File: src/rtl/present_pkg.sv
// Shared constants, state encoding and S-box table for the PRESENT-80 core.
package present_pkg;

  localparam int ROUNDS  = 31;
  localparam int BLOCK_W = 64;
  localparam int KEY_W   = 80;

  typedef logic [1:0] state_t;
  localparam state_t ST_IDLE = 2'd0;
  localparam state_t ST_RUN  = 2'd1;
  localparam state_t ST_DONE = 2'd2;

  // Nibble n of this constant holds S(n): 0..F -> C,5,6,B,9,0,A,D,3,E,F,8,4,7,1,2
  localparam logic [63:0] SBOX_TABLE = 64'h2174_8FE3_DA09_B65C;

  function automatic logic [3:0] sbox_lookup(input logic [3:0] x);
    logic [63:0] t;
    t = SBOX_TABLE;
    return t[{x, 2'b00} +: 4];
  endfunction

endpackage

File: src/rtl/present_sbox.sv
// 4-bit PRESENT substitution box, purely combinational.
module present_sbox
  import present_pkg::*;
(
  input  logic [3:0] din,
  output logic [3:0] dout
);

  assign dout = sbox_lookup(din);

endmodule

File: src/rtl/present_cipher.sv
// PRESENT-80 encryption core: one round per enabled clock, 32 cycles from
// accepted prdy to done.
module present_cipher
  import present_pkg::*;
(
  input  logic               clk,
  input  logic               rst,
  input  logic [BLOCK_W-1:0] plaintext,
  input  logic [KEY_W-1:0]   key,
  input  logic               en,
  input  logic               krdy,
  input  logic               prdy,
  output logic [BLOCK_W-1:0] ciphertext,
  output logic               done,
  output logic               start
);

  state_t             fsm;
  logic [4:0]         counter;
  logic [BLOCK_W-1:0] data;
  logic [KEY_W-1:0]   key_reg;
  logic [KEY_W-1:0]   work_key;

  logic [BLOCK_W-1:0] round_key;
  logic [BLOCK_W-1:0] added;
  logic [BLOCK_W-1:0] subbed;
  logic [BLOCK_W-1:0] perm;
  logic [KEY_W-1:0]   rot_key;
  logic [3:0]         key_top;
  logic [KEY_W-1:0]   next_key;
  logic [KEY_W-1:0]   load_key;

  assign round_key = work_key[79:16];
  assign added     = data ^ round_key;
  // A simultaneous krdy supplies the key for the block being accepted.
  assign load_key  = krdy ? key : key_reg;

  for (genvar g = 0; g < 16; g++) begin : g_sbox
    present_sbox u_sbox (
      .din  (added[4*g +: 4]),
      .dout (subbed[4*g +: 4])
    );
  end

  always_comb begin
    perm = '0;
    for (int i = 0; i < 63; i++) begin
      perm[(16 * i) % 63] = subbed[i];
    end
    perm[63] = subbed[63];
  end

  assign rot_key = {work_key[18:0], work_key[79:19]};

  present_sbox u_key_sbox (
    .din  (rot_key[79:76]),
    .dout (key_top)
  );

  assign next_key = {key_top, rot_key[75:20], rot_key[19:15] ^ counter, rot_key[14:0]};

  always_ff @(posedge clk or negedge rst) begin
    if (!rst) begin
      fsm        <= ST_IDLE;
      counter    <= '0;
      data       <= '0;
      key_reg    <= '0;
      work_key   <= '0;
      ciphertext <= '0;
      done       <= 1'b0;
      start      <= 1'b0;
    end else if (en) begin
      start <= 1'b0;
      case (fsm)
        ST_IDLE, ST_DONE: begin
          if (krdy) key_reg <= key;
          if (prdy) begin
            data     <= plaintext;
            work_key <= load_key;
            counter  <= 5'd1;
            done     <= 1'b0;
            start    <= 1'b1;
            fsm      <= ST_RUN;
          end
        end
        ST_RUN: begin
          // Counter returns to 0 after round 31; that cycle applies K32 only.
          if (counter == 5'd0) begin
            ciphertext <= added;
            done       <= 1'b1;
            fsm        <= ST_DONE;
          end else begin
            data     <= perm;
            work_key <= next_key;
            counter  <= (counter == 5'(ROUNDS)) ? 5'd0 : counter + 5'd1;
          end
        end
        default: fsm <= ST_IDLE;
      endcase
    end
  end

endmodule

File: config.mk
export PLATFORM = asap7
export DESIGN_NAME = present_cipher
export DESIGN_NICKNAME = d
export VERILOG_FILES = /design/src/rtl/present_pkg.sv /design/src/rtl/present_sbox.sv /design/src/rtl/present_cipher.sv
export SDC_FILE = /design/constraint.sdc
export NUM_CORES = 1
export LEC_CHECK = 0
export BUFFER_PORTS_ARGS = -buffer_cell BUFx4_ASAP7_75t_R
export CAP_MARGIN = 10
export CORE_ASPECT_RATIO = 1.4
export CORE_UTILIZATION = 30
export CORNER = TC
export DETAILED_ROUTE_END_ITERATION = 12
export HOLD_SLACK_MARGIN = 5.0
export PLACE_DENSITY = 0.51
export SLEW_MARGIN = 20
export SYNTH_ARGS = -nofsm -noshare
export SYNTH_HDL_FRONTEND = slang
export SYNTH_SLANG_ARGS = --single-unit
File: constraint.sdc
# times in ps, capacitances in fF
create_clock -name clk -period 833 [get_ports clk]
set_input_delay 83.3 -clock clk [delete_from_list [all_inputs] [get_ports clk]]
set_output_delay 83.3 -clock clk [all_outputs]
set_load 5 [all_outputs]
* Word-level counts from Yosys, hierarchy flattened
Index checks and enable logic that the tools add are counted.
** Cells by class
- Magnitude comparators :: 0
- Equality and inequality tests :: 6
- Shifts and indexed selects :: 17
- Div/mod/pow operators :: 0
- Reductions and logical operators :: 9
- Add/sub/neg operators :: 1
- Bitwise gates (word level) :: 2
- Multiply operators :: 0
- Multiplexer cells :: 19
** Operators with widths (count)
- $shiftx 64x7->4 const A :: 17
- $mux 80 :: 3
- $pmux 80 s2 :: 1
- $mux 64 :: 2
- $pmux 64 s2 :: 1
- $xor 64x64->64 :: 1
- $mux 5 :: 3
- $pmux 5 s2 :: 1
- $reduce_and 4->1 :: 2
- $ne 2x2->1 const B :: 3
- $reduce_and 3->1 :: 2
- $add 5x1->5 const B :: 1
- $eq 5x5->1 const B :: 1
- $logic_not 5->1 :: 1
- $xor 5x5->5 :: 1
- $mux 1 :: 4
- $mux 2 :: 2
- $pmux 2 s2 :: 1
- $eq 2x1->1 const B :: 1
- $eq 2x2->1 const B :: 1
- $logic_not 2->1 :: 1
- $pmux 1 s2 :: 1
- $reduce_and 2->1 :: 1
- $reduce_bool 2->1 :: 1
- $reduce_or 2->1 :: 1
** Word-level totals
- Logic and storage cells :: 62
- Register bits :: 297
- Bits in writable memories :: 0
- Memories :: 0
- Output and inout bits :: 66
- Bits in read-only memories :: 0
- Bits in latches :: 0

* Longest topological paths before layout
Gate-level depths: netlist of run 1.
- Word-level depth :: 4
- Mapped depth :: 9

* Cells and area by module
Synthesis of run 1 repeated with hierarchy kept, for this count alone.
** Second synthesis, totals
- Cell total of the unflattened synthesis :: 1666
- Area, all modules :: 245.644 um^2
** Modules (own cells, without submodules)
- present_cipher :: area an instance 211.964 um^2, instances 1, cells each 1315
- present_sbox at g_sbox[10].u_sbox ... :: area an instance 2.012 um^2, instances 14, cells each 21
- present_sbox at g_sbox[0].u_sbox ... :: area an instance 1.837 um^2, instances 3, cells each 19

* Worst setup path before layout of run 1
Ideal clock, no wire load.
- Kind :: register to register
- Start :: register counter[3]
- End :: register work_key[17]
- Path buffers :: 3
- Cell stages (with the launch flop) :: 9
- Arrival time :: 279.7 ps
- Clock period less this slack :: 304.6 ps
- Slack :: 528.4 ps
- Cells stage by stage :: DFFASRHQNx1 > AND5x2 > OA31x2 > OR2x2 > BUFx6f > BUFx12f > BUFx3 > AND2x2 > AOI21x1
** Between the ends
- Cells in the longest elaborated chain, start to end :: 3
** RTL lines
- from (decl) :: line present_cipher.sv:19 : logic [4:0] counter;
- from (signal assigned) :: line present_cipher.sv:95 : counter <= (counter == 5'(ROUNDS)) ? 5'd0 : counter + 5'd1;
- $logic_not 5->1 :: line present_cipher.sv:88 : if (counter == 5'd0) begin
- $ne 2x2->1 (no line)
- $reduce_and 4->1 (no line)
- to (signal assigned) :: line present_cipher.sv:79 : work_key <= load_key;
- to (signal assigned) :: line present_cipher.sv:94 : work_key <= next_key;
- to (decl) :: line present_cipher.sv:22 : logic [KEY_W-1:0] work_key;
No other way between the ends.
A chain may end at the register's enable or synchronous reset.

* Final worst setup path of run 1
- Start :: register counter[3]
- End :: register work_key[39]
The elaborated chain is that of the path after synthesis.

==> impl_metrics.toml, run 1 <==
[routing]
firstDrtPassIters = 4
initialDrtViolationCount = 502
wl_per_cell_um = 2.91
antenna_left = 0
vias = 18800
vias_per_cell = 7.44
routed_wl_mm = 7.34
drc = 0

[logic_synthesis]
yosysSeqAreaShare_pct = 43.1
ys_async_sr_fraction_pct = 100
netlist_top_cells_count = "NAND2x1, DFFASRHQNx1, OA21x2, INVx1, AO21x1"
synth_area_per_cell_um2 = 0.144
yosysMostFrequentCell = "NAND2x1"
syn_area_um2 = 261
synth_top_area_cell = "DFFASRHQNx1"
yosys_warnings = 1
synth_top_area_share_pct = 43.1
synth_cell_types = 31
synthTopCellsByArea = "DFFASRHQNx1, NAND2x1, OA21x2"
synth_cells = 1812
synth-seq-cells = 297
ys.flop_type = "DFFASRHQNx1"

[cells_and_area]
diodes = 0
final_area_um2 = 305
instances_no_fill = 2522
drive_gt1_share_pct = 33.4
final_nets = 2401
area_growth_pct = 16.7

[sta]
finalWorstSetupSlack_ps = 374
fin_crit_sh_pct = 55.1
finalHoldViolations = 0
clock_skew_ps = 13.1
fin_tns_setup_ps = 0
worstMarginPinSlew_ps = 223
setup_viol = 0
slew_viol_final = 0
fin_crit_ps = 459
max_slew_margin_pct = 30.2
fmax_ghz = 2.18
rsz0062_at_grt = "no"

[placement]
place_inst = 2482
hpwl_mm = 5.47
preCtsSetupSlack_ps = 380
placed_cell_area_um2 = 296
io_buffer_count = 214
routabilityCongestion = 0.568

[critical_path]
critPathKind = "flop to flop"
start_kind = "flop"
crit_path_end_kind = "flop"
worst_ep_arrival_time_ps = 538
cp_max_fo = 111
crit_required_ps = 912

[power_and_ir_drop]
power.leakage_nw = 205
irDropWorstVdd_v = 0.00289
pwr_density_cell_nw_per_um2 = 11000

[floorplan]
die_height_um = 36.9
initial_utilization_pct = 30.1
io_pins = 215
die_area_um2 = 995
die_w_um = 26.9
core_um2 = 867
fp-row-count = 129

[status]
status = "finished clean"

[min_path]
hp-class = "primary input to flop"

[clock_tree]
cts-root-buf = "BUFx8"
h-tree-depth = 1
clock_latency_ps = 96
cts_buffer_depth = 3
clk_pin_slew_ps = 17
clkSinkCount = 297
cts_tree = "done"
cts_buffers = 19

[global_routing]
track_usage_pct = 8.63
grt_pass1_wl_mm = 10.6
gr-total-overflow = 0
grt_pass1_vias = 16400
grt_max_degree = 113

[job]
maxCapViolCount = 0
-- per-layer routing --
layer / wire [µm] / vias to the layer above / GRT usage, %
M1: - / 6718 / -
M2: 2830 / 10900 / 19.6
M3: 3780 / 974 / 18.5
M4: 505 / 146 / 1.87
M5: 230 / 0 / 1.93
M6: 0 / 0 / 0
M7: 0 / - / 0
-- metrics by stage --
stage	power [mW]	hold slack (ps)	util, %
finish	3.35	19.4	35.2
global route	3.47	14.5	35.2
CTS	3.35	12.8	34.9
detailed placement	3.01	56.1	34.1
global placement	2.99	54.9	34.1
floorplan	2.67	53.5	-
-- cell families (layout without fill, tap and decap cells) --
family	count (synthesis)	in the layout	synth area share, %
other	1	297	0.0167
buffers and inverters	317	473	7.32
DFF	297	297	43.1
xor gates and xnor gates	123	123	7.55
and+or+nand+nor	472	472	16.2
AOI/OAI and AO/OA	602	602	25.9
-- area by class of cell --
| class | count | area [µm²] |
|---|---|---|
| repair buffers | 240 | 26.2 |
| clock buffers | 25 | 6.46 |
| well taps | 258 | 7.52 |
| multi-input cells | 1197 | 130 |
| tie cells | 297 | 13.0 |
| fillers | 4064 | 562 |
| inverters | 200 | 8.75 |
| clock inverters | 8 | 0.787 |
| flip-flops and latches | 297 | 113 |
-- path summary, 6_finish.rpt --
path,startpoint,end,slack (ps),cells past startpoint
worst max-delay path,counter[3],work_key[39],374,6
worst min-delay path,key[66],key_reg[66],19,2
worst min register to register,key_reg[8],key_reg[8],56,1
worst max register to register,counter[3],work_key[39],374,6
min in group asynchronous,rst,ciphertext[7],22,3
max in group asynchronous,rst,ciphertext[41],563,7
-- repair_timing --
item | in CTS | in global routing
gates resized for setup | 0 | 0
setup buffers | 0 | 0
hold buffers | 1 | 1
setup endpoints to repair | 0 | 0
endpoints found under the hold margin | 3 | 7
-- report_power, final --
group	switching, mW	internal [mW]	total [mW]
clock network	0.163	0.167	0.330
registers	0.200	0.734	0.934
logic	1.06	1.03	2.09
-- layout by cell type (no fill, tap or decap), types with 29 or more instances in the layout --
cell         instances
NAND2x1            330
OR3x1               46
AOI211x1            63
OAI21x1             34
XOR2x2              35
INVx1              200
OA211x2            104
DFFASRHQNx1        297
BUFx4              213
OA21x2             237
XNOR2x2             88
TIEHIx1            297
AO21x1             108
AO32x1              29
OR4x1               30
-- critical path: stages, from the launching register on --
cell and delay, ps:
DFFASRHQNx1 83, AND5x2 54, OA31x2 34, OR2x2 66, BUFx10 61, AOI211x1 37
AO21x1 30
(Power assumes the default switching activity.)
==> inputs of run 2 (changes only) <==
ABC_AREA = 1   (was default)
clock period = 471 ps   (was 833 ps; I/O delays follow)
==> run 2 against run 1 <==
The run now ends with negative setup slack unresolved. Utilization up 1.1 points. Count of clock-buffer cells in the layout down 2. Synthesized area up 7.1%. Critical endpoint is now data[42].
==> impl_metrics.toml, run 2 <==
[routing]
initialDrtViolationCount = 499
drc = 0
routed_wl_mm = 7.90
vias = 20600
vias_per_cell = 6.95
antenna_left = 0
firstDrtPassIters = 4
wl_per_cell_um = 2.66

[floorplan]
die_height_um = 38.1
io_pins = 215
core_um2 = 925
die_w_um = 27.8
die_area_um2 = 1060
fp-row-count = 133
initial_utilization_pct = 30.3

[logic_synthesis]
ys.flop_type = "DFFASRHQNx1"
netlist_top_cells_count = "AO21x1, NOR2x1, DFFASRHQNx1, OAI21x1, AOI21x1"
synth_top_area_cell = "DFFASRHQNx1"
yosys_warnings = 1
synth_xor_area_share_pct = 7.68
yosysMostFrequentCell = "AO21x1"
syn_area_um2 = 280
ys_async_sr_fraction_pct = 100
synth_area_per_cell_um2 = 0.137
synth-seq-cells = 297
synth_cell_types = 29
yosys.area_share.adder_pct = 0
yosysSeqAreaShare_pct = 40.2
synth_top_area_share_pct = 40.2
synth-compound-area-share_pct = 27.3
synth_simple_gate_area_share_pct = 19.5
synth_comb_area_leader = "compound AO/OA/AOI/OAI gates"
synthTopCellsByArea = "DFFASRHQNx1, AO21x1, NOR2x1"
synth_cells = 2044

[clock_tree]
h-tree-depth = 1
cts.hold.buffers_added = 138
cts-root-buf = "BUFx8"
cts_tree = "done"
clock_latency_ps = 92
clkSinkCount = 297
cts_buffers = 18
clk_pin_slew_ps = 18
cts_buffer_depth = 3
postCtsSetupRepairBufs = 0

[cells_and_area]
final_nets = 2771
final_common_cell = "AO21x1"
area_growth_pct = 20.0
nFillCells = 4525
drive_gt1_share_pct = 25.4
final_cell_mix = "AO21x1, NOR2x1, DFFASRHQNx1, TIEHIx1, BUFx4"
diodes = 0

[sta]
whs_ps = 8.75
rsz0062_at_grt = "no"
finalHoldViolations = 0
setup_viol = 20
worstMarginPinSlew_ps = 289
max_slew_margin_pct = 9.71
fin_crit_sh_pct = 102
fin_tns_setup_ps = -155
fin_crit_ps = 481
clock_skew_ps = 10.2
slew_viol_final = 0
fmax_ghz = 2.08
finalWorstSetupSlack_ps = -9.72

[placement]
routabilityCongestion = 0.589
io_buffer_count = 214
hpwl_mm = 6.03

[critical_path]
cp_slowest_cell = "INVx1"
slowest_delay_ps = 133
start_kind = "flop"
cp_max_fo = 72
crit_chain = "AND3x1 -> AND3x2 -> BUFx6f -> INVx1 -> AO21x1 -> OAI21x1"
crit_required_ps = 538
worst_ep_arrival_time_ps = 548
crit_path_end_kind = "flop"
r2r_setup_slack_ps = -10
critPathKind = "flop to flop"

[power_and_ir_drop]
irDropWorstVdd_v = 0.00626
power.leakage_nw = 222
pwr_density_cell_nw_per_um2 = 19100

[status]
violations = "negative setup slack"
status = "finished with violations"

[global_routing]
grt.busiest_layer = "M2"
grtUsagem3_pct = 19.5
use_m4_pct = 1.31
grt_max_degree = 105
grt_use_m2_pct = 20.0
track_usage_pct = 8.77
gr-total-overflow = 0
grt_pass1_vias = 18800
grt_pass1_wl_mm = 11.5

[min_path]
hp-class = "primary input to flop"

[job]
maxCapViolCount = 0
==> run 2: worst max-delay path, delay by kind of cell (launching register included) <==
kind / cells / cell delay [ps]
simple gates: 2 / 77
flops: 1 / 73
compound gates: 2 / 63
buf+inv: 2 / 164
==> run 2: stage by stage <==
step | power [mW] | instance area [µm²] | util [%] | worst slack [ps] | std cells
2_1_floorplan | 5.19 | 293 | - | 184 | 2340
3_3_place_gp | 5.79 | 318 | 34.4 | 93.6 | 2791
4_1_cts | 6.43 | 335 | 36.3 | 84.1 | 2961
6_report | 6.41 | 336 | 36.3 | -9.72 | 2967
5_1_grt | 6.66 | 336 | 36.3 | 0.424 | 2967
3_5_place_dp | 5.83 | 318 | 34.4 | 87.0 | 2791
==> run 2: worst paths after layout <==
check / to / cells after the start / startpoint
min reg2reg: data[5] / 1 / data[5]
max in group asynchronous: key_reg[6] / 4 / rst
min in group asynchronous: ciphertext[24] / 4 / rst
min: data[35] / 4 / plaintext[35]
max: data[42] / 6 / counter[4]
max reg2reg: data[42] / 6 / counter[4]
==> run 2: layout make-up <==
cell class / instances / area, µm² / share of cell area [%]
Tap cell: 333 / 9.71 / 2.89
Clock buffer: 23 / 6.08 / 1.81
Inverter: 97 / 4.42 / 1.32
Timing Repair Buffer: 389 / 36.3 / 10.8
Tie cell: 297 / 13.0 / 3.87
Multi-Input combinational cell: 1522 / 153 / 45.5
Clock inverter: 9 / 1.06 / 0.317
Sequential cell: 297 / 113 / 33.5
==> run 2: where the power goes <==
part	internal (mW)	switching (mW)	leakage, nW
combinational	1.89	2.36	162
clock	0.280	0.290	10.4
sequential	1.21	0.375	49.6
==> run 2: cells by family (layout without fill, tap and decap cells) <==
family / after synthesis / after routing
buf+inv: 224 / 518
xor+xnor: 134 / 134
compound gates: 767 / 767
simple gates: 621 / 621
flops: 297 / 297
other cells: 1 / 297
==> run 2: metal layers <==
| layer | wire length (µm) | up-vias |
|---|---|---|
| M4 | 428 | 148 |
| M6 | 0 | 2 |
| M1 | - | 7658 |
| M7 | 4 | - |
| M5 | 186 | 2 |
| M3 | 4170 | 890 |
| M2 | 3110 | 11900 |
==> inputs of run 3 (changes only) <==
==> constraint.sdc (replaced) <==
# times in ps, capacitances in fF
create_clock -name clk -period 471 [get_ports clk]
set_input_delay 94.2 -clock clk [delete_from_list [all_inputs] [get_ports clk]]
set_output_delay 94.2 -clock clk [all_outputs]
set_load 5 [all_outputs]
==> run 3 against run 2 <==
The run ends with max-slew violations unresolved. Design area shrank 2.8%. Power increased by 0.17%. Sequential share of layout area is 0.97 points higher. Global-route usage is 0.081 points lower. Via count fell by 2.5%. Die area stayed put. Clock power is 3.9% higher. Largest power group unchanged. Worst hold slack improved by 15 ps. Largest cell class unchanged. Fmax rose by 14%. Critical path depth is 1 higher.
==> impl_metrics.toml, run 3 (same netlist as run 2, synthesis figures left out) <==
[placement]
routabilityCongestion = 0.578
hpwl_mm = 6.07
place_inst = 2797
io_buffer_count = 214
preCtsSetupSlack_ps = 109

[routing]
initialDrtViolationCount = 446
route.m4.wl_um = 482
firstDrtPassIters = 4
drc = 0
wl_per_cell_um = 2.77
routed_wl_mm = 7.84
vias = 20100
drt-m2-wl_mm = 3.02
vias_per_cell = 7.10
antenna_left = 0
wl_m3_mm = 4.11

[cells_and_area]
diodes = 0
final_nets = 2635
utilization_pct = 35.3
instances_no_fill = 2831
final_cell_mix = "AO21x1, NOR2x1, DFFASRHQNx1, TIEHIx1, BUFx4"
final_common_cell = "AO21x1"
register_area_um2 = 113
area_growth_pct = 16.6
drive_gt1_share_pct = 21.3
nFillCells = 4515
multiInputGateArea_um2 = 153

[critical_path]
start_kind = "flop"
critPathKind = "flop to flop"
cp_max_fo = 114
r2r_start = "fsm[0]"
critPathCapture = "data[7]"
worst_ep_arrival_time_ps = 494
crit_required_ps = 541
crit_path_end_kind = "flop"
worstRegToRegCells = 7
r2r_setup_slack_ps = 48
reg2reg_to = "data[7]"
critPathLaunch = "fsm[0]"

[clock_tree]
postCtsSetupRepairBufs = 0
cts.hold.buffers_added = 1
cts_buffer_depth = 3
cts_tree = "done"
h-tree-depth = 1
postCtsResizedCells = 0
clock_latency_ps = 95
cts_buffers = 19
clk_pin_slew_ps = 19
cts-root-buf = "BUFx8"
clkSinkCount = 297

[global_routing]
track_usage_pct = 8.69
grt_pass1_vias = 17700
gr-total-overflow = 0
grt_pass1_wl_mm = 11.3
grt_max_degree = 115

[status]
status = "finished with violations"
violations = "max-slew violations"

[sta]
max_slew_margin_pct = -7.34
slew_viol_final = 19
fin_tns_setup_ps = 0
finalWorstSetupSlack_ps = 47.9
fin_crit_sh_pct = 89.8
rsz0062_at_grt = "no"
worstMarginPinSlew_ps = 344
fin_crit_ps = 423
setup_viol = 0
whs_ps = 23.4
fmax_ghz = 2.36
clock_skew_ps = 9.74
finalHoldViolations = 0

[power_and_ir_drop]
power.leakage_nw = 213
irDropWorstVdd_v = 0.00829
pwr_density_cell_nw_per_um2 = 19700

[floorplan]
fp-row-count = 133
core_um2 = 925
initial_utilization_pct = 30.3
io_pins = 215
die_height_um = 38.1
die_w_um = 27.8
die_area_um2 = 1060

[min_path]
hp-class = "primary input to async pin"

[job]
maxCapViolCount = 0
run 3: cell types whose count changed in the layout (fill, tap and decap cells not counted), moves of 2 or more:
cell / delta
BUFx2: -142
BUFx3: +8
BUFx6f: -2
INVx4: -4
run 3: stage by stage:
| stage | cell area, µm² | total power [mW] |
|---|---|---|
| 6_report | 326 | 6.42 |
| 5_1_grt | 326 | 6.66 |
| 4_1_cts | 326 | 6.43 |
| 3_5_place_dp | 318 | 5.83 |
| 3_3_place_gp | 318 | 5.79 |
| 2_1_floorplan | 293 | 5.19 |
run 3: worst max-delay path: stages (launching register included):
cell         delay [ps]
DFFASRHQNx1          74
INVx2                25
OAI21x1              15
AO21x1               32
NOR2x2               21
BUFx10               41
OAI21x1              63
OAI22x1              22
run 3: worst min path at each step:
stage                        to  slack (ps)  depth (start not counted)
floorplan              data[13]          58                          1
global placement       data[13]          60                          1
detailed placement      data[3]          60                          1
CTS                 key_reg[46]          21                          2
global route        key_reg[46]          20                          2
finish              key_reg[46]          23                          2
run 3: area by class of cell:
class	count	share of cell area, %
Tap cell	333	2.97
Sequential cell	297	34.5
Inverter	97	1.35
Tie cell	297	3.98
Timing Repair Buffer	252	8.01
Multi-Input combinational cell	1522	46.8
Clock buffer	26	2.03
Clock inverter	7	0.375
run 3: report_power, final:
group | internal [mW] | switching (mW)
Clock | 0.303 | 0.289
Combinational | 1.88 | 2.36
Sequential | 1.21 | 0.377
Total | 3.39 | 3.02
run 3: metal layers:
metal | part of all wire, % | vias to the layer above | global-route usage [%]
M1 | - | 7386 | -
M2 | 38 | 11600 | 19.8
M3 | 52 | 955 | 19.1
M4 | 6.1 | 163 | 1.47
M5 | 2.9 | 2 | 1.74
M6 | 0 | 0 | 0
M7 | 0 | - | 0
